This run uses the IHP SG13G2 PDK with a modified .lib file. The gates' delay, capacitance and power values were changed, so the results differ from those of the original IHP SG13G2. The other PDK files (.lef, .gds, wire RC) are unchanged.

===== src/rtl/cmdin_acc_sched_if.sv =====
// Packet stream channel (data/dest/last with valid/ready) used for the scheduler's
// two command inputs and its single output toward the interconnection.
interface cmdin_acc_sched_if #(
    parameter int DEST_W = 8
);
    logic [63:0]       data;
    logic [DEST_W-1:0] dest;
    logic              last;
    logic              valid;
    logic              ready;

    modport master (output data, output dest, output last, output valid, input  ready);
    modport slave  (input  data, input  dest, input  last, input  valid, output ready);
endinterface


===== src/rtl/cmdin_acc_sched.sv =====
// Whole-packet scheduler merging host commands (s0) and spawned tasks (s1) onto one stream,
// dispatching a packet only when its target accelerator is idle in the busy bitmap.
module cmdin_acc_sched #(
    parameter int NUM_ACCS = 16,
    parameter int DEST_W   = 8
) (
    input  logic                 clk,
    input  logic                 rst,
    cmdin_acc_sched_if.slave     s0,
    cmdin_acc_sched_if.slave     s1,
    cmdin_acc_sched_if.master    m,
    input  logic                 fin_valid,
    input  logic [DEST_W-1:0]    fin_id,
    output logic [NUM_ACCS-1:0]  busy,
    output logic                 err_dest
);

    typedef enum logic {IDLE, FWD} state_t;

    state_t              r_state;
    state_t              w_state_next;
    logic                r_gsel;
    logic                r_rr;
    logic                r_err_dest;
    logic [NUM_ACCS-1:0] r_busy;

    logic [NUM_ACCS-1:0] w_oh0;
    logic [NUM_ACCS-1:0] w_oh1;
    logic [NUM_ACCS-1:0] w_fin_oh;
    logic [NUM_ACCS-1:0] w_grant_oh;
    logic                w_elig0;
    logic                w_elig1;
    logic                w_grant;
    logic                w_grant_sel;
    logic                w_pkt_done;

    // One-hot decodes; an out-of-range id simply decodes to all zeros.
    genvar gi;
    generate
        for (gi = 0; gi < NUM_ACCS; gi++) begin : g_dec
            assign w_oh0[gi]      = (s0.dest == DEST_W'(gi));
            assign w_oh1[gi]      = (s1.dest == DEST_W'(gi));
            assign w_fin_oh[gi]   = fin_valid && (fin_id == DEST_W'(gi));
            assign w_grant_oh[gi] = w_grant && (w_grant_sel ? w_oh1[gi] : w_oh0[gi]);
        end
    endgenerate

    assign w_elig0 = s0.valid && (|w_oh0) && !(|(w_oh0 & r_busy));
    assign w_elig1 = s1.valid && (|w_oh1) && !(|(w_oh1 & r_busy));

    always_comb begin
        w_state_next = r_state;
        w_grant      = 1'b0;
        w_grant_sel  = 1'b0;
        w_pkt_done   = 1'b0;
        m.data       = '0;
        m.dest       = '0;
        m.last       = 1'b0;
        m.valid      = 1'b0;
        s0.ready     = 1'b0;
        s1.ready     = 1'b0;
        case (r_state)
            IDLE: begin
                if (w_elig0 || w_elig1) begin
                    w_grant      = 1'b1;
                    w_grant_sel  = (w_elig0 && w_elig1) ? r_rr : w_elig1;
                    w_state_next = FWD;
                end
            end
            FWD: begin
                if (r_gsel) begin
                    m.data   = s1.data;
                    m.dest   = s1.dest;
                    m.last   = s1.last;
                    m.valid  = s1.valid;
                    s1.ready = m.ready;
                end else begin
                    m.data   = s0.data;
                    m.dest   = s0.dest;
                    m.last   = s0.last;
                    m.valid  = s0.valid;
                    s0.ready = m.ready;
                end
                if (m.valid && m.ready && m.last) begin
                    w_pkt_done   = 1'b1;
                    w_state_next = IDLE;
                end
            end
            default: w_state_next = IDLE;
        endcase
    end

    always_ff @(posedge clk) begin
        if (rst) begin
            r_state    <= IDLE;
            r_busy     <= '0;
            r_rr       <= 1'b0;
            r_gsel     <= 1'b0;
            r_err_dest <= 1'b0;
        end else begin
            r_state <= w_state_next;
            // A grant set overrides a same-cycle (necessarily spurious) finish on that id.
            r_busy  <= (r_busy & ~w_fin_oh) | w_grant_oh;
            if (w_grant) begin
                r_gsel <= w_grant_sel;
            end
            if (w_pkt_done) begin
                r_rr <= ~r_gsel;
            end
            r_err_dest <= r_err_dest | (s0.valid && !(|w_oh0)) | (s1.valid && !(|w_oh1));
        end
    end

    assign busy     = r_busy;
    assign err_dest = r_err_dest;

endmodule


===== src/flat_wrapper.sv =====
// flat-port wrapper written by rule: the top's interface ports become plain ports
module cmdin_acc_sched_flat 
#(
    parameter int NUM_ACCS = 16,
    parameter int DEST_W   = 8
)
  (clk, rst, fin_valid, fin_id, busy, err_dest, s0_data, s0_dest, s0_last, s0_valid, s0_ready, s1_data, s1_dest, s1_last, s1_valid, s1_ready, m_data, m_dest, m_last, m_valid, m_ready);
  cmdin_acc_sched_if #(.DEST_W(DEST_W)) s0_i ();
  cmdin_acc_sched_if #(.DEST_W(DEST_W)) s1_i ();
  cmdin_acc_sched_if #(.DEST_W(DEST_W)) m_i ();
  input  logic clk;
  input  logic rst;
  input  logic fin_valid;
  input  logic [DEST_W-1:0] fin_id;
  output logic [NUM_ACCS-1:0] busy;
  output logic err_dest;
  input wire logic [$bits(s0_i.data)-1:0] s0_data;
  input wire logic [$bits(s0_i.dest)-1:0] s0_dest;
  input wire logic [$bits(s0_i.last)-1:0] s0_last;
  input wire logic [$bits(s0_i.valid)-1:0] s0_valid;
  output wire logic [$bits(s0_i.ready)-1:0] s0_ready;
  input wire logic [$bits(s1_i.data)-1:0] s1_data;
  input wire logic [$bits(s1_i.dest)-1:0] s1_dest;
  input wire logic [$bits(s1_i.last)-1:0] s1_last;
  input wire logic [$bits(s1_i.valid)-1:0] s1_valid;
  output wire logic [$bits(s1_i.ready)-1:0] s1_ready;
  output wire logic [$bits(m_i.data)-1:0] m_data;
  output wire logic [$bits(m_i.dest)-1:0] m_dest;
  output wire logic [$bits(m_i.last)-1:0] m_last;
  output wire logic [$bits(m_i.valid)-1:0] m_valid;
  input wire logic [$bits(m_i.ready)-1:0] m_ready;
  assign s0_i.data = s0_data;
  assign s0_i.dest = s0_dest;
  assign s0_i.last = s0_last;
  assign s0_i.valid = s0_valid;
  assign s0_ready = s0_i.ready;
  assign s1_i.data = s1_data;
  assign s1_i.dest = s1_dest;
  assign s1_i.last = s1_last;
  assign s1_i.valid = s1_valid;
  assign s1_ready = s1_i.ready;
  assign m_data = m_i.data;
  assign m_dest = m_i.dest;
  assign m_last = m_i.last;
  assign m_valid = m_i.valid;
  assign m_i.ready = m_ready;
  cmdin_acc_sched #(.NUM_ACCS(NUM_ACCS), .DEST_W(DEST_W)) u_core (.clk(clk), .rst(rst), .s0(s0_i), .s1(s1_i), .m(m_i), .fin_valid(fin_valid), .fin_id(fin_id), .busy(busy), .err_dest(err_dest));
endmodule

===== config.mk =====
export PLATFORM = ihp-sg13g2
export DESIGN_NAME = cmdin_acc_sched_flat
export DESIGN_NICKNAME = d
export VERILOG_FILES = /design/src/rtl/cmdin_acc_sched_if.sv /design/src/rtl/cmdin_acc_sched.sv /design/src/flat_wrapper.sv
export SDC_FILE = /design/constraint.sdc
export NUM_CORES = 1
export LEC_CHECK = 0
export BUFFER_PORTS_ARGS = -buffer_cell sg13g2_buf_2
export CAP_MARGIN = 20
export CORE_UTILIZATION = 48
export DETAILED_ROUTE_END_ITERATION = 8
export LIB_FILES = /design/modified/sg13g2_stdcell_typ_1p20V_25C.lib
export PLACE_DENSITY = 0.89
export SYNTH_ARGS = -nofsm -noshare
export SYNTH_HDL_FRONTEND = slang
export SYNTH_SLANG_ARGS = --single-unit

===== constraint.sdc =====
create_clock -name clk -period 3.3 [get_ports clk]
set_clock_uncertainty 0.2 [all_clocks]
set_input_delay 0.66 -clock clk [delete_from_list [all_inputs] [get_ports clk]]
set_output_delay 0.66 -clock clk [all_outputs]
set_load 0.05 [all_outputs]

===== ihp-sg13g2_excerpts/config.mk =====
# Some lines of ihp-sg13g2/config.mk
# The design's config.mk overrides what is set with ?=.
export DONT_USE_CELLS += \
sg13g2_lgcp_1 \
sg13g2_sighold \
sg13g2_slgcp_1 \
sg13g2_dfrbp_2
export IO_PLACER_V ?= Metal2
export IO_PLACER_H ?= Metal3
export CORE_MARGIN ?= 17.5
export PLACE_DENSITY ?= 0.65
export MIN_ROUTING_LAYER    ?= Metal2
export MAX_ROUTING_LAYER    ?= Metal5

===== ihp-sg13g2_excerpts/tech.lef =====
# Some lines of ihp-sg13g2/lef/sg13g2_tech.lef
LAYER Metal2
  TYPE ROUTING ;
  DIRECTION VERTICAL ;
  PITCH 0.48 ;
  WIDTH 0.20 ;
END Metal2
LAYER Metal3
  TYPE ROUTING ;
  DIRECTION HORIZONTAL ;
  PITCH 0.42 ;
  WIDTH 0.20 ;
END Metal3
LAYER Metal4
  TYPE ROUTING ;
  DIRECTION VERTICAL ;
  PITCH 0.48 ;
  WIDTH 0.20 ;
END Metal4
LAYER Metal5
  TYPE ROUTING ;
  DIRECTION HORIZONTAL ;
  PITCH 0.42 ;
  WIDTH 0.20 ;
END Metal5
# Some lines of ihp-sg13g2/lef/sg13g2_stdcell.lef
SITE CoreSite
  CLASS CORE ;
  SIZE 0.48 BY 3.78 ;
END CoreSite

===== ihp-sg13g2_excerpts/setRC.tcl =====
# Some lines of ihp-sg13g2/setRC.tcl
# kohm/um and pF/um, for estimates until the routed wires are extracted.
set_layer_rc -layer Metal2 -resistance 2.53519E-03 -capacitance 1.69121E-04
set_layer_rc -layer Metal3 -resistance 1.54329E-03 -capacitance 1.82832E-04
set_layer_rc -layer Metal4 -resistance 6.31424E-04 -capacitance 1.66454E-04
set_layer_rc -layer Metal5 -resistance 6.84051E-04 -capacitance 8.57431E-05
set_wire_rc -signal -resistance 2.07259E-03 -capacitance 1.73072E-04
set_wire_rc -clock -resistance 2.48603E-03 -capacitance 1.44812E-04

===== ihp-sg13g2_excerpts/modified/cells.lib =====
/* modified .lib: these are not the original PDK's values */
/* An excerpt, not the whole library; the values are the modified ones that the flow read. It holds,
   for a selection of cell families, the type with the most total area after synthesis of the first
   run. It also covers part of the worst setup path after layout of the first run. Delay tables are
   given for some arcs of that path, cut to the rows and columns near its slews and loads. Of an
   arc's conditions, only those that set its delay on the path are kept. Further tables are
   examples, with their first few index points only. Everything else is left out. */
/* /design/modified/sg13g2_stdcell_typ_1p20V_25C.lib (modified) */
library (sg13g2_stdcell_typ_1p20V_25C) {
  delay_model : table_lookup;
  capacitive_load_unit (1,pf);
  leakage_power_unit : "1pW";
  time_unit : "1ns";
  voltage_unit : "1V";
  nom_voltage : 1.2;
  power_lut_template (POWER_7x7ds1) {
    variable_1 : input_transition_time;
    variable_2 : total_output_net_capacitance;
  }
  lu_table_template (TIMING_DELAY_7x7ds1) {
    variable_1 : input_net_transition;
    variable_2 : total_output_net_capacitance;
  }
  power_lut_template (passive_POWER_7x1ds1) {
    variable_1 : input_transition_time;
  }
  cell (sg13g2_a21oi_1) {
    area : 9.072;
    pin (Y) {
      direction : "output";
      function : "!((A1*A2)+B1)";
      max_capacitance : 0.3;
      timing () {
        related_pin : "B1";
        timing_sense : negative_unate;
        timing_type : combinational;
        when : "(A1 * !A2)";
        cell_fall (TIMING_DELAY_7x7ds1) {
          index_1 ("0.0186, 0.0966, 0.174");
          index_2 ("0.001, 0.0234");
          values ( \
            "0.0289394, 0.096659", \
            "0.057263, 0.15668", \
            "0.0723351, 0.201525" \
          );
        }
      }
    }
    pin (A1) {
      direction : "input";
      capacitance : 0.00286322;
      rise_capacitance : 0.00283662;
      fall_capacitance : 0.00288982;
    }
    pin (A2) {
      direction : "input";
      capacitance : 0.00289702;
      rise_capacitance : 0.00294103;
      fall_capacitance : 0.002853;
    }
    pin (B1) {
      direction : "input";
      capacitance : 0.00273438;
      rise_capacitance : 0.00280136;
      fall_capacitance : 0.0026674;
    }
  }
  cell (sg13g2_a21oi_2) {
    area : 14.5152;
    pin (Y) {
      direction : "output";
      function : "!((A1*A2)+B1)";
      max_capacitance : 0.6;
      timing () {
        related_pin : "B1";
        timing_sense : negative_unate;
        timing_type : combinational;
        when : "(A1 * !A2)";
        cell_rise (TIMING_DELAY_7x7ds1) {
          index_1 ("0.3294, 0.6408, 1.263");
          index_2 ("0.001, 0.0468, 0.078");
          values ( \
            "0.132244, 0.397654, 0.528159", \
            "0.16862, 0.516073, 0.675964", \
            "0.216412, 0.678991, 0.88464" \
          );
        }
      }
    }
    pin (A1) {
      direction : "input";
      capacitance : 0.00552239;
      rise_capacitance : 0.0054702;
      fall_capacitance : 0.00557456;
    }
    pin (A2) {
      direction : "input";
      capacitance : 0.00577627;
      rise_capacitance : 0.00586279;
      fall_capacitance : 0.00568974;
    }
    pin (B1) {
      direction : "input";
      capacitance : 0.0053581;
      rise_capacitance : 0.00549257;
      fall_capacitance : 0.00522363;
    }
  }
  cell (sg13g2_a22oi_1) {
    area : 10.8486;
    cell_leakage_power : 238.848;
    pin (Y) {
      direction : "output";
      function : "!((A1*A2)+(B1*B2))";
      max_capacitance : 0.3;
    }
    pin (A1) {
      direction : "input";
      capacitance : 0.00294843;
      rise_capacitance : 0.00292654;
      fall_capacitance : 0.00297032;
    }
    pin (A2) {
      direction : "input";
      capacitance : 0.00294091;
      rise_capacitance : 0.00298971;
      fall_capacitance : 0.00289211;
    }
    pin (B1) {
      direction : "input";
      capacitance : 0.00288598;
      rise_capacitance : 0.0030163;
      fall_capacitance : 0.00275567;
    }
    pin (B2) {
      direction : "input";
      capacitance : 0.00286462;
      rise_capacitance : 0.00292485;
      fall_capacitance : 0.0028044;
    }
  }
  cell (sg13g2_and2_1) {
    area : 9.072;
    cell_leakage_power : 317.879;
    pin (X) {
      direction : "output";
      function : "(A*B)";
      max_capacitance : 0.3;
      timing () {
        related_pin : "A";
        timing_sense : positive_unate;
        timing_type : combinational;
        cell_rise (TIMING_DELAY_7x7ds1) {
          index_1 ("0.0186, 0.0966, 0.174");
          index_2 ("0.001, 0.0234, 0.039");
          values ( \
            "0.078894, 0.160748, 0.212754", \
            "0.1172, 0.200212, 0.252128", \
            "0.142337, 0.226332, 0.278517" \
          );
        }
      }
      internal_power () {
        related_pin : "B";
        rise_power (POWER_7x7ds1) {
          index_1 ("0.0186, 0.0966");
          index_2 ("0.001, 0.0234");
          values ( \
            "0.00810521, 0.00852266", \
            "0.00784949, 0.00822319" \
          );
        }
      }
    }
    pin (A) {
      direction : "input";
      capacitance : 0.00246628;
      rise_capacitance : 0.00246804;
      fall_capacitance : 0.00246452;
    }
    pin (B) {
      direction : "input";
      capacitance : 0.00246004;
      rise_capacitance : 0.00251181;
      fall_capacitance : 0.00240826;
    }
  }
  cell (sg13g2_buf_1) {
    area : 7.2576;
    pin (X) {
      direction : "output";
      function : "A";
      max_capacitance : 0.3;
      timing () {
        related_pin : "A";
        timing_sense : positive_unate;
        timing_type : combinational;
        cell_rise (TIMING_DELAY_7x7ds1) {
          index_1 ("0.0186, 0.0966, 0.174");
          index_2 ("0.001, 0.0234, 0.039, 0.0648");
          values ( \
            "0.0447308, 0.103784, 0.143002, 0.207737", \
            "0.0746769, 0.134305, 0.173588, 0.238221", \
            "0.0934092, 0.153701, 0.192909, 0.257651" \
          );
        }
      }
    }
    pin (A) {
      direction : "input";
      capacitance : 0.00219549;
      rise_capacitance : 0.00222395;
      fall_capacitance : 0.00216703;
    }
  }
  cell (sg13g2_buf_2) {
    area : 9.072;
    pin (X) {
      direction : "output";
      function : "A";
      max_capacitance : 0.6;
      timing () {
        related_pin : "A";
        timing_sense : positive_unate;
        timing_type : combinational;
        cell_rise (TIMING_DELAY_7x7ds1) {
          index_1 ("0.0186, 0.0966, 0.174");
          index_2 ("0.001, 0.0468");
          values ( \
            "0.0504615, 0.113582", \
            "0.0841576, 0.148251", \
            "0.10596, 0.171386" \
          );
        }
      }
    }
    pin (A) {
      direction : "input";
      capacitance : 0.00254068;
      rise_capacitance : 0.00258311;
      fall_capacitance : 0.00249825;
    }
  }
  cell (sg13g2_buf_8) {
    area : 23.5872;
    cell_leakage_power : 1877.19;
    pin (X) {
      direction : "output";
      function : "A";
      max_capacitance : 2.4;
    }
    pin (A) {
      direction : "input";
      capacitance : 0.00830881;
      rise_capacitance : 0.00844758;
      fall_capacitance : 0.00817004;
    }
  }
  cell (sg13g2_dfrbpq_1) {
    area : 48.9888;
    cell_leakage_power : 627.935;
    pin (Q) {
      direction : "output";
      function : "IQ";
      max_capacitance : 0.3;
      timing () {
        related_pin : "CLK";
        timing_sense : non_unate;
        timing_type : rising_edge;
        cell_rise (TIMING_DELAY_7x7ds1) {
          index_1 ("0.0186, 0.0966");
          index_2 ("0.001, 0.0234, 0.039");
          values ( \
            "0.134428, 0.190538, 0.22779", \
            "0.166739, 0.223344, 0.260695" \
          );
        }
      }
    }
    pin (CLK) {
      direction : "input";
      capacitance : 0.00235423;
      rise_capacitance : 0.00252395;
      fall_capacitance : 0.00215622;
      internal_power () {
        rise_power (passive_POWER_7x1ds1) {
          index_1 ("0.0186, 0.0966");
          values ( \
            "0.0117096, 0.0113001" \
          );
        }
      }
    }
    pin (D) {
      direction : "input";
      capacitance : 0.00120668;
      rise_capacitance : 0.0011981;
      fall_capacitance : 0.00121526;
    }
    pin (RESET_B) {
      direction : "input";
      capacitance : 0.00432366;
      rise_capacitance : 0.0043321;
      fall_capacitance : 0.00431662;
    }
    ff (IQ,IQN) {
      clear : "RESET_B'";
      clocked_on : "CLK";
      next_state : "D";
    }
  }
  cell (sg13g2_inv_1) {
    area : 5.4432;
    cell_leakage_power : 166.328;
    pin (Y) {
      direction : "output";
      function : "!(A)";
      max_capacitance : 0.3;
      timing () {
        related_pin : "A";
        timing_sense : negative_unate;
        timing_type : combinational;
        cell_rise (TIMING_DELAY_7x7ds1) {
          index_1 ("0.0186, 0.0966, 0.174");
          index_2 ("0.001, 0.0234");
          values ( \
            "0.0232381, 0.0959335", \
            "0.0450117, 0.143938", \
            "0.055889, 0.181964" \
          );
        }
      }
    }
    pin (A) {
      direction : "input";
      capacitance : 0.0029248;
      rise_capacitance : 0.00297758;
      fall_capacitance : 0.00287202;
    }
  }
  cell (sg13g2_mux2_1) {
    area : 18.144;
    cell_leakage_power : 492.678;
    pin (X) {
      direction : "output";
      function : "(!S*A0)+(S*A1)";
      max_capacitance : 0.3;
      timing () {
        related_pin : "A0";
        timing_sense : positive_unate;
        timing_type : combinational;
        cell_rise (TIMING_DELAY_7x7ds1) {
          index_1 ("0.0186, 0.0966, 0.174");
          index_2 ("0.001, 0.0234");
          values ( \
            "0.087094, 0.164946", \
            "0.126244, 0.204463", \
            "0.152886, 0.232089" \
          );
        }
      }
      internal_power () {
        related_pin : "S";
        rise_power (POWER_7x7ds1) {
          index_1 ("0.0186, 0.0966, 0.174");
          index_2 ("0.001, 0.0234, 0.039");
          values ( \
            "0.00835063, 0.00870078, 0.00872608", \
            "0.0082666, 0.00859899, 0.00865272", \
            "0.00823789, 0.00850515, 0.00856182" \
          );
        }
      }
    }
    pin (A0) {
      direction : "input";
      capacitance : 0.00233566;
      rise_capacitance : 0.00237133;
      fall_capacitance : 0.00229999;
    }
    pin (A1) {
      direction : "input";
      capacitance : 0.00242307;
      rise_capacitance : 0.0024586;
      fall_capacitance : 0.00238755;
    }
    pin (S) {
      direction : "input";
      capacitance : 0.00424226;
      rise_capacitance : 0.00428114;
      fall_capacitance : 0.00420339;
    }
  }
  cell (sg13g2_nand2_1) {
    area : 7.2576;
    cell_leakage_power : 148.679;
    pin (Y) {
      direction : "output";
      function : "!(A*B)";
      max_capacitance : 0.3;
    }
    pin (A) {
      direction : "input";
      capacitance : 0.00230874;
      rise_capacitance : 0.00234211;
      fall_capacitance : 0.00227538;
    }
    pin (B) {
      direction : "input";
      capacitance : 0.0023825;
      rise_capacitance : 0.00247682;
      fall_capacitance : 0.00228816;
    }
  }
  cell (sg13g2_nand2b_1) {
    area : 9.072;
    pin (Y) {
      direction : "output";
      function : "!(!A_N*B)";
      max_capacitance : 0.3;
      timing () {
        related_pin : "A_N";
        timing_sense : positive_unate;
        timing_type : combinational;
        cell_rise (TIMING_DELAY_7x7ds1) {
          index_1 ("0.0186, 0.0966");
          index_2 ("0.001, 0.0234");
          values ( \
            "0.0635497, 0.143427", \
            "0.104238, 0.184812" \
          );
        }
      }
    }
    pin (A_N) {
      direction : "input";
      capacitance : 0.00179374;
      rise_capacitance : 0.00181768;
      fall_capacitance : 0.00176981;
    }
    pin (B) {
      direction : "input";
      capacitance : 0.0024203;
      rise_capacitance : 0.00251497;
      fall_capacitance : 0.00232563;
    }
  }
  cell (sg13g2_nor3_1) {
    area : 9.072;
    cell_leakage_power : 138.823;
    pin (Y) {
      direction : "output";
      function : "!(A+B+C)";
      max_capacitance : 0.3;
      timing () {
        related_pin : "A";
        timing_sense : negative_unate;
        timing_type : combinational;
        cell_rise (TIMING_DELAY_7x7ds1) {
          index_1 ("0.0186, 0.0966");
          index_2 ("0.001, 0.0234, 0.039");
          values ( \
            "0.0637163, 0.22875, 0.342078", \
            "0.0849422, 0.251477, 0.36516" \
          );
        }
      }
    }
    pin (A) {
      direction : "input";
      capacitance : 0.00261955;
      rise_capacitance : 0.00258401;
      fall_capacitance : 0.00265508;
    }
    pin (B) {
      direction : "input";
      capacitance : 0.00262937;
      rise_capacitance : 0.00262101;
      fall_capacitance : 0.00263774;
    }
    pin (C) {
      direction : "input";
      capacitance : 0.00252192;
      rise_capacitance : 0.00258928;
      fall_capacitance : 0.00245457;
    }
  }
  cell (sg13g2_o21ai_1) {
    area : 9.072;
    cell_leakage_power : 173.497;
    pin (Y) {
      direction : "output";
      function : "!((A1+A2)*B1)";
      max_capacitance : 0.3;
      timing () {
        related_pin : "A1";
        timing_sense : negative_unate;
        timing_type : combinational;
        cell_rise (TIMING_DELAY_7x7ds1) {
          index_1 ("0.0186, 0.0966");
          index_2 ("0.001, 0.0234, 0.039");
          values ( \
            "0.0715204, 0.239281, 0.354153", \
            "0.102023, 0.273954, 0.389129" \
          );
        }
      }
    }
    pin (A1) {
      direction : "input";
      capacitance : 0.00252866;
      rise_capacitance : 0.00259813;
      fall_capacitance : 0.00245919;
    }
    pin (A2) {
      direction : "input";
      capacitance : 0.00250545;
      rise_capacitance : 0.00264566;
      fall_capacitance : 0.00236525;
    }
    pin (B1) {
      direction : "input";
      capacitance : 0.00240722;
      rise_capacitance : 0.00247472;
      fall_capacitance : 0.00233973;
    }
  }
  cell (sg13g2_or2_1) {
    area : 9.072;
    cell_leakage_power : 184.981;
    pin (X) {
      direction : "output";
      function : "(A+B)";
      max_capacitance : 0.3;
      timing () {
        related_pin : "A";
        timing_sense : positive_unate;
        timing_type : combinational;
        cell_rise (TIMING_DELAY_7x7ds1) {
          index_1 ("0.0186, 0.0966");
          index_2 ("0.001, 0.0234, 0.039");
          values ( \
            "0.0484754, 0.105213, 0.142566", \
            "0.0804361, 0.137624, 0.175022" \
          );
        }
      }
    }
    pin (A) {
      direction : "input";
      capacitance : 0.0025675;
      rise_capacitance : 0.00255767;
      fall_capacitance : 0.00257732;
    }
    pin (B) {
      direction : "input";
      capacitance : 0.002389;
      rise_capacitance : 0.00244292;
      fall_capacitance : 0.00233508;
    }
  }
  cell (sg13g2_tiehi) {
    area : 7.2576;
    cell_leakage_power : 159.682;
    pin (L_HI) {
      direction : "output";
      function : "1";
    }
  }
}

The following results are with the modified .lib, not the original.
After elaboration in Yosys (flattened, before gate mapping)
Cells that the tools add are included.
{ "totals": {"elab_cells": 151, "register_bits": 20, "in_bits": 160} }
{ "op_classes": {"n_reduce_logical": 53, "muxes": 39, "n_bitwise": 9, "n_eq_ne": 45} }
{ "op_table": {"columns": ["cell", "n"], "rows": [
  ["$eq 8x4->1 const B", 24],
  ["$mux 64", 2],
  ["$eq 8x3->1 const B", 12],
  ["$reduce_or 16->1", 4],
  ["$and 16x16->16", 3],
  ["$eq 8x2->1 const B", 6],
  ["$logic_and 1x1->1", 41],
  ["$mux 1", 34],
  ["$eq 8x1->1 const B", 3],
  ["$logic_not 8->1", 3],
  ["$mux 8", 2],
  ["$not 16->16", 1],
  ["$or 16x16->16", 1],
  ["$logic_not 1->1", 4],
  ["$not 1->1", 2],
  ["$or 1x1->1", 2],
  ["$pmux 1 s2", 1],
  ["$logic_or 1x1->1", 1]
]} }

Longest topological paths before layout
Gate-level depths: netlist of the first run.
{ "depth": {"ltp_word": 12, "mapped_depth": 11, "depth_no_buf": 7} }

Worst setup path after synthesis of the first run
Ideal clock, no wire load.
{ "synth_timing": {"path_kind": "input port to flip-flop", "start": "input port s1_dest[1]", "end": "register u_core.r_busy[7] (netlist: u_core.busy[7])", "slack_ns": 1.142, "arrival_ns": 1.848, "required_time_ns": 2.990, "n_path_buf": 3, "stages": 10, "cell_sequence": "buf_16 -> and2_1 -> a221oi_1 -> a21o_2 -> nand4_1 -> buf_4 -> a21oi_2 -> buf_8 -> nand4_1 -> a21oi_2"} }
{ "synth_between": {"elab_chain_len": 12, "elab_cells_between_ends": 32, "classes_between": "eq/ne: 15; mux: 6; bitwise: 2; reduce/logical: 9"} }
{ "synth_lines": {"columns": ["element", "line_no", "text"], "rows": [
  ["from (decl)", "flat_wrapper.sv:23", "input wire logic [$bits(s1_i.dest)-1:0] s1_dest;"],
  ["$eq 8x1->1 (tied with other cells)", "cmdin_acc_sched.sv:42", "assign w_oh1[gi] = (s1.dest == DEST_W'(gi));"],
  ["$and 16x16->16", "cmdin_acc_sched.sv:49", "assign w_elig1 = s1.valid && (|w_oh1) && !(|(w_oh1 & r_busy));"],
  ["$reduce_or 16->1", "cmdin_acc_sched.sv:49", null],
  ["$logic_not 1->1", "cmdin_acc_sched.sv:49", null],
  ["$logic_and 1x1->1", "cmdin_acc_sched.sv:49", null],
  ["$logic_and 1x1->1", "cmdin_acc_sched.sv:66", "w_grant_sel = (w_elig0 && w_elig1) ? r_rr : w_elig1;"],
  ["$mux 1", "cmdin_acc_sched.sv:66", null],
  ["$mux 1", "cmdin_acc_sched.sv:64", "if (w_elig0 || w_elig1) begin"],
  ["$mux 1", "cmdin_acc_sched.sv:62", "case (r_state)"],
  ["$mux 1", "cmdin_acc_sched.sv:44", "assign w_grant_oh[gi] = w_grant && (w_grant_sel ? w_oh1[gi] : w_oh0[gi]);"],
  ["$logic_and 1x1->1 (*)", "cmdin_acc_sched.sv:44", null],
  ["$or 16x16->16 (*)", "cmdin_acc_sched.sv:103", "r_busy <= (r_busy & ~w_fin_oh) | w_grant_oh;"],
  ["to (signal assigned)", "cmdin_acc_sched.sv:103", null],
  ["to (decl)", "cmdin_acc_sched.sv:25", "logic [NUM_ACCS-1:0] r_busy;"]
]} }
Mark *: on every way between the ends. The rest lies on a longest branch, timed or not.
A chain may end at the register's enable or synchronous reset.

Worst setup path in the final report of the first run
{ "layout_timing": {"start": "input port s1_dest[1]", "end": "register u_core.r_busy[12] (netlist: u_core.busy[12])"} }
The elaborated chain is that of the path after synthesis.

Use of the excerpt's cells after synthesis of the first run
{ "synth_cells_by_type": {"columns": ["cell_type", "n", "area_um2"], "rows": [
  ["mux2_1", 79, 1433.4],
  ["dfrbpq_1", 20, 979.8],
  ["and2_1", 78, 707.6],
  ["a22oi_1", 21, 227.8],
  ["nand2_1", 27, 196.0],
  ["a21oi_1", 21, 190.5],
  ["buf_8", 8, 188.7],
  ["buf_1", 21, 152.4],
  ["nor3_1", 14, 127.0],
  ["nand2b_1", 7, 63.5],
  ["o21ai_1", 7, 63.5],
  ["inv_1", 10, 54.4],
  ["buf_2", 4, 36.3],
  ["a21oi_2", 2, 29.0],
  ["or2_1", 2, 18.1],
  ["tiehi", 1, 7.3],
  ["types not in the excerpt (23)", 87, 1025.1],
  ["all cells", 409, 5500.5]
]} }

Worst setup path after layout of the first run, arc by arc
Extracted parasitics: loads include the wires, and delays are computed at the effective capacitance, not at the whole load.
{ "layout_launch": {"path_kind": "input port to flip-flop", "port_arrival_ns": 0.6600} }
{ "layout_path_arcs": {"columns": ["cell_type", "pins", "edge_in_out", "input_wire_delay_ns", "input_slew_ns", "output_load_pF", "arc_delay_ns", "t_out_ns"], "rows": [
  ["buf_2", "A->X", "rise->rise", 0.0001, 0.0002, 0.0185, 0.0664, 0.7265],
  ["buf_1", "A->X", "rise->rise", 0.0002, 0.0423, 0.0380, 0.1495, 0.8762],
  ["buf_1", "A->X", "rise->rise", 0.0006, 0.1443, 0.0226, 0.1440, 1.0208],
  ["nand2b_1", "A_N->Y", "rise->rise", 0.0001, 0.0899, 0.0119, 0.1399, 1.1608],
  ["a21oi_1", "B1->Y", "rise->fall", 0.0001, 0.0837, 0.0041, 0.0656, 1.2265],
  ["o21ai_1", "A1->Y", "fall->rise", 0.0000, 0.0628, 0.0091, 0.1502, 1.3767],
  ["nand4_1", "B->Y", "rise->fall", 0.0001, 0.1347, 0.0228, 0.3548, 1.7317],
  ["a21oi_2", "B1->Y", "fall->rise", 0.0003, 0.3390, 0.0074, 0.1706, 1.9026],
  ["buf_1", "A->X", "rise->rise", 0.0001, 0.1322, 0.0303, 0.1603, 2.0630],
  ["buf_1", "A->X", "rise->rise", 0.0006, 0.1167, 0.0338, 0.1651, 2.2286],
  ["a22oi_1", "B2->Y", "rise->fall", 0.0004, 0.1292, 0.0035, 0.1030, 2.3320],
  ["a21oi_1", "A2->Y", "fall->rise", 0.0000, 0.0877, 0.0050, 0.1352, 2.4673]
]} }
{ "layout_capture": {"arrival_ns": 2.4673, "required_time_ns": 3.1480, "slack_ns": 0.6807} }

The following results are with the modified .lib, not the original.
==> results of run 1 <==
[kinds of logic after synthesis]
kind of cell	after synthesis	share of synthesized area, %
flops	20	17.8
simple gates	202	34.9
mux	80	26.4
compound gates	56	10.6
buf+inv	50	10.1
other cells	1	0.132
[layout make-up]
cell class                      instances  area (um2)  share of cell area, %
Sequential cell                        20         980                   12.6
Tie cell                               20         145                   1.86
Timing Repair Buffer                  293        2580                   33.1
Multi-Input combinational cell        338        3960                   50.7
Clock buffer                            5        72.6                  0.930
Inverter                               11        61.7                  0.791
[sequential cells by signal (all words and copies together), names as in the netlist]
| name | flops |
|---|---|
| u_core.r_state | 1 |
| u_core.r_gsel | 1 |
| u_core.r_rr | 1 |
| u_core.err_dest | 1 |
| u_core.busy | 16 |
[layout by cell type (no fill, tap or decap), types with 3 or more instances in the layout]
master	Yosys	layout
a21oi_1	21	21
a221oi_1	3	3
a22oi_1	21	21
and2_1	78	78
and3_1	7	7
buf_1	21	41
buf_2	4	252
buf_4	4	5
dfrbpq_1	20	20
inv_1	10	10
mux2_1	79	79
nand2_1	27	27
nand2b_1	7	7
nand3_1	9	9
nand3b_1	7	7
nand4_1	15	15
nor2_1	13	13
nor2b_1	5	5
nor2b_2	4	4
nor3_1	14	14
nor4_1	5	5
o21ai_1	7	7
tiehi	1	20
[critical path, stage by stage]
cell	delay (ns)
buf_2	0.07
buf_1	0.15
buf_1	0.14
nand2b_1	0.14
a21oi_1	0.07
o21ai_1	0.15
nand4_1	0.35
a21oi_2	0.17
buf_1	0.16
buf_1	0.17
a22oi_1	0.10
a21oi_1	0.14
[power breakdown]
group          internal [uW]  switching (uW)
combinational           95.1             106
clock                   46.8            52.5
sequential               349            1.02
[per-stage QoR]
step	util [%]	hold WS, ns	total power, uW
floorplan	-	0.151	473
global placement	71.1	0.114	544
detailed placement	71.1	0.136	552
CTS	71.7	0.144	647
global route	71.7	0.176	673
finish	71.7	0.129	651
[worst paths after layout]
| kind | end | slack [ns] | depth (start not counted) |
|---|---|---|---|
| worst max-delay path | u_core.busy[12] | 0.68 | 12 |
| worst min-delay path | u_core.err_dest | 0.13 | 2 |
| worst max register to register | u_core.busy[12] | 1.27 | 9 |
| worst min register to register | u_core.err_dest | 0.13 | 2 |
[layer usage]
layer | global-route usage (%) | vias up | routed length, um
Metal5 | 0 | - | 35
Metal1 | - | 1991 | -
Metal3 | 21.9 | 298 | 10200
Metal2 | 35.4 | 1995 | 10400
Metal4 | 1.43 | 5 | 1870
==> out/summary.txt, run 1 <==
outcome -> finished clean
slew margin rel. -> 86.5%
Pwr Density -> 83.5 nW/um2
share of post-route cells with drive strength above 1 -> 39.6%
fin area -> 7800 um2
Synth Cell Area -> 5500 um2
vias -> 4289
NumNets Final -> 849
worst reg2reg startpoint -> u_core.busy[7]
critical path peak fanout -> 8
number of CTS-inserted buffers -> 5
Post CTS Setup Buffer Count -> 0
gr usage total -> 14.3%
hpwl dp -> 20.1 mm
Final min period -> 2.62 ns
Clock Pin Slew Worst Setup and Hold Paths -> 0.03 ns
top cell type's share of synthesized area -> 26.1%
Top FF cell, synth -> dfrbpq_1
yosys warns -> 1
Routed WL per cell -> 32.8 um
die area -> 20200 um2
core area -> 10900 um2
Max Fclk -> 0.382 GHz
Max Cap Viol -> 0
Setup violations, final -> 0
Placed Cells -> 682
number of global-route vias before repair -> 3994
IO buf count -> 252
Mapped Cells -> 409
row cnt -> 27
top-count cell post-synth -> mux2_1
Die H -> 142 um
final setup TNS -> 0 ns
Worst-Margin Slew -> 0.339 ns
Post-Route WL -> 22.5 mm
Pre-Repair DR Iteration Count -> 5
post-synthesis sequential area ratio -> 17.8%
gpl congestion -> 0.634
hold buffers post-CTS -> 0
I/O pins -> 253
Netlist cell types -> 39
clock sinks -> 20
Hold Vio Cnt, Final -> 0
Clock Path Buffers -> 2
area delta synth->final -> 41.8%
max-fanout violation count -> 0
crit path capture type -> register
worst-skew pair later-pin latency -> 0.17 ns
critical path class -> input port to register
final period utilization -> 79.4%
Synth area leaders -> mux2_1 (26%), dfrbpq_1 (18%), and2_1 (13%), a22oi_1 (4.1%), nand2_1 (3.6%)
Worst Path Arrival -> 2.47 ns
number of remaining DRC errors -> 0
Overflow after GRT -> 0
vias per inst -> 6.24
Die X -> 142 um
Routed Antenna Nets -> 0
Finished Layout Cells -> 687
Yosys reg bits -> 20
fin worst setup slack -> 0.681 ns
CTS tree -> done
Place WS -> 0.585 ns
critical path launch point type -> input port
Synth top cells by count -> mux2_1 (79), and2_1 (78), nand2_1 (27)
root buffer cell -> buf_4
# resized after CTS -> 0
WP data required -> 3.15 ns
global-route wire length before repair -> 31.4 mm
initial antenna violation count -> 0
largest area contributor in the netlist -> mux2_1
Avg Cell Area, Syn -> 13.5 um2
Critical path origin -> s1_dest[1]
largest net degree at the start of global routing -> 9
Starting Density -> 50.6%
Iteration-0 DRC Markers -> 461
RSZ-0062 raised after global routing -> no
Hold WC Path Type -> register to register
Leak -> 0.618 uW
peak supply drop -> 1400 uV
filler cell count -> 557
Placement Cell Area -> 7730 um2
n_diodes -> 0
Tap Count -> 0
Slew Viols, Final -> 0
htree depth -> 2
HP Start -> u_core.err_dest
No activity file was read; power rests on OpenSTA's default activity.
==> inputs of run 2 (changes only) <==
--- a/config.mk
+++ b/config.mk
@@ -7,10 +7,10 @@
 export LEC_CHECK = 0
 export BUFFER_PORTS_ARGS = -buffer_cell sg13g2_buf_2
 export CAP_MARGIN = 20
-export CORE_UTILIZATION = 48
+export CORE_UTILIZATION = 45
 export DETAILED_ROUTE_END_ITERATION = 8
 export LIB_FILES = /design/modified/sg13g2_stdcell_typ_1p20V_25C.lib
-export PLACE_DENSITY = 0.89
+export PLACE_DENSITY = 0.84
 export SYNTH_ARGS = -nofsm -noshare
 export SYNTH_HDL_FRONTEND = slang
 export SYNTH_SLANG_ARGS = --single-unit
==> constraint.sdc (replaced) <==
create_clock -name clk -period 2.7 [get_ports clk]
set_clock_uncertainty 0.2 [all_clocks]
set_input_delay 0.54 -clock clk [delete_from_list [all_inputs] [get_ports clk]]
set_output_delay 0.54 -clock clk [all_outputs]
set_load 0.05 [all_outputs]
The following results are with the modified .lib, not the original.
==> out/summary.txt, run 2 (synthesized netlist as in run 1, its figures left out) <==
outcome -> finished clean
Routed Antenna Nets -> 0
critical path peak fanout -> 8
core area -> 11600 um2
largest net degree at the start of global routing -> 9
initial antenna violation count -> 0
crit path capture type -> register
R2R setup slack -> 0.79 ns
global-route wire length before repair -> 31.8 mm
IO buf count -> 252
Die H -> 146 um
Hold Vio Cnt, Final -> 0
Finished Layout Cells -> 688
Setup violations, final -> 0
commonest non-fill, non-tap cell in the layout -> buf_2
peak supply drop -> 2330 uV
Tap Count -> 0
n_diodes -> 0
Clock power frac -> 14.9%
Post-Route WL -> 22.1 mm
Max Fclk -> 0.430 GHz
WP data required -> 2.55 ns
RSZ-0062 raised after global routing -> no
Pre-Repair DR Iteration Count -> 5
vias per inst -> 6.08
number of CTS-inserted buffers -> 5
critical path launch point type -> input port
hpwl dp -> 19.8 mm
Pwr Density -> 101 nW/um2
Worst-Margin Slew -> 0.325 ns
number of global-route vias before repair -> 3885
Psw -> 190 uW
CTS tree -> done
gr usage total -> 13.6%
slew margin rel. -> 87.1%
Power, Total -> 792 uW
clock sinks -> 20
area delta synth->final -> 42.0%
max-fanout violation count -> 0
critical path class -> input port to register
final setup TNS -> 0 ns
fin area -> 7810 um2
worst-skew pair later-pin latency -> 0.17 ns
Leak -> 0.727 uW
vias -> 4182
Starting Density -> 47.3%
Worst Path Arrival -> 2.17 ns
htree depth -> 2
Worst Hold Depth -> 2
Placed Cells -> 683
commonest cells after routing, fill and taps aside -> buf_2 (253), mux2_1 (79), and2_1 (78), buf_1 (41), nand2_1 (27)
Clock Path Buffers -> 2
Routed WL per cell -> 32.2 um
Max Cap Viol -> 0
Overflow after GRT -> 0
Post CTS Setup Buffer Count -> 0
Reg-to-Reg End -> u_core.busy[15]
I/O pins -> 253
Iteration-0 DRC Markers -> 481
worst reg2reg startpoint -> u_core.busy[13]
register share of total power -> 54.1%
FF-to-FF path depth -> 8
HP Start -> u_core.err_dest
Placement Cell Area -> 7740 um2
Logic pwr share -> 31.0%
Hold WC Path Type -> register to register
NumNets Final -> 850
share of post-route cells with drive strength above 1 -> 39.7%
P_int -> 600 uW
root buffer cell -> buf_4
final period utilization -> 86.1%
gpl congestion -> 0.692
row cnt -> 28
Clock Pin Slew Worst Setup and Hold Paths -> 0.03 ns
# resized after CTS -> 0
Slew Viols, Final -> 0
Die X -> 146 um
hold worst-path end -> u_core.err_dest
max FFs per register -> 16
Final min period -> 2.32 ns
hold buffers post-CTS -> 0
number of remaining DRC errors -> 0
Sw Ratio -> 24.1%
die area -> 21200 um2
filler cell count -> 648
==> run 2: worst max path at each step <==
stage | end | from | slack [ns] | cells past startpoint
2_1_floorplan | u_core.busy[7] | s1_dest[1] | 0.66 | 10
3_3_place_gp | u_core.busy[7] | s0_dest[6] | 0.39 | 10
3_5_place_dp | u_core.busy[6] | s0_dest[1] | 0.29 | 10
4_1_cts | u_core.busy[6] | s0_dest[1] | 0.46 | 10
5_1_grt | u_core.busy[6] | s0_dest[1] | 0.29 | 10
6_report | u_core.busy[6] | s0_dest[1] | 0.38 | 10
==> run 2: power groups by stage <==
stage / registers, uW / clock network, uW / logic (uW)
after global routing: 428 / 132 / 262
after detailed placement: 433 / 0 / 240
after global placement: 433 / 0 / 232
final: 428 / 118 / 245
after CTS: 428 / 120 / 241
after floorplan: 434 / 0 / 145
==> run 2: final cells by class <==
type	count	area, um2	share of cell area, %
multi-input combinational	338	3960	50.7
timing repair buffer	294	2590	33.2
sequential	20	980	12.5
tie	20	145	1.86
inverter	11	61.7	0.790
clock buffer	5	72.6	0.929
==> run 2: worst max-delay path, stage by stage <==
cell and delay, ns:
buf_2 0.08, buf_1 0.12, and2_1 0.25, nand3b_1 0.14, and3_2 0.16, and4_1 0.18
a21oi_2 0.21, buf_1 0.18, nand4_1 0.17, a21oi_1 0.13
==> run 2: metrics by stage <==
| stage | hold slack (ns) | util, % | setup WS, ns |
|---|---|---|---|
| after floorplan | 0.151 | - | 0.662 |
| after global placement | 0.115 | 66.5 | 0.387 |
| after detailed placement | 0.116 | 66.5 | 0.295 |
| after CTS | 0.124 | 67.1 | 0.463 |
| after global routing | 0.146 | 67.1 | 0.292 |
| final | 0.119 | 67.1 | 0.375 |
==> run 2: metal layers <==
metal	wire, um	up-vias	part of all wire [%]	global-route usage, %
Metal3	10000	254	45	20.9
Metal2	10800	1925	49	34.8
Metal1	-	1994	-	-
Metal5	41	-	0.19	0
Metal4	1310	9	5.9	0.369
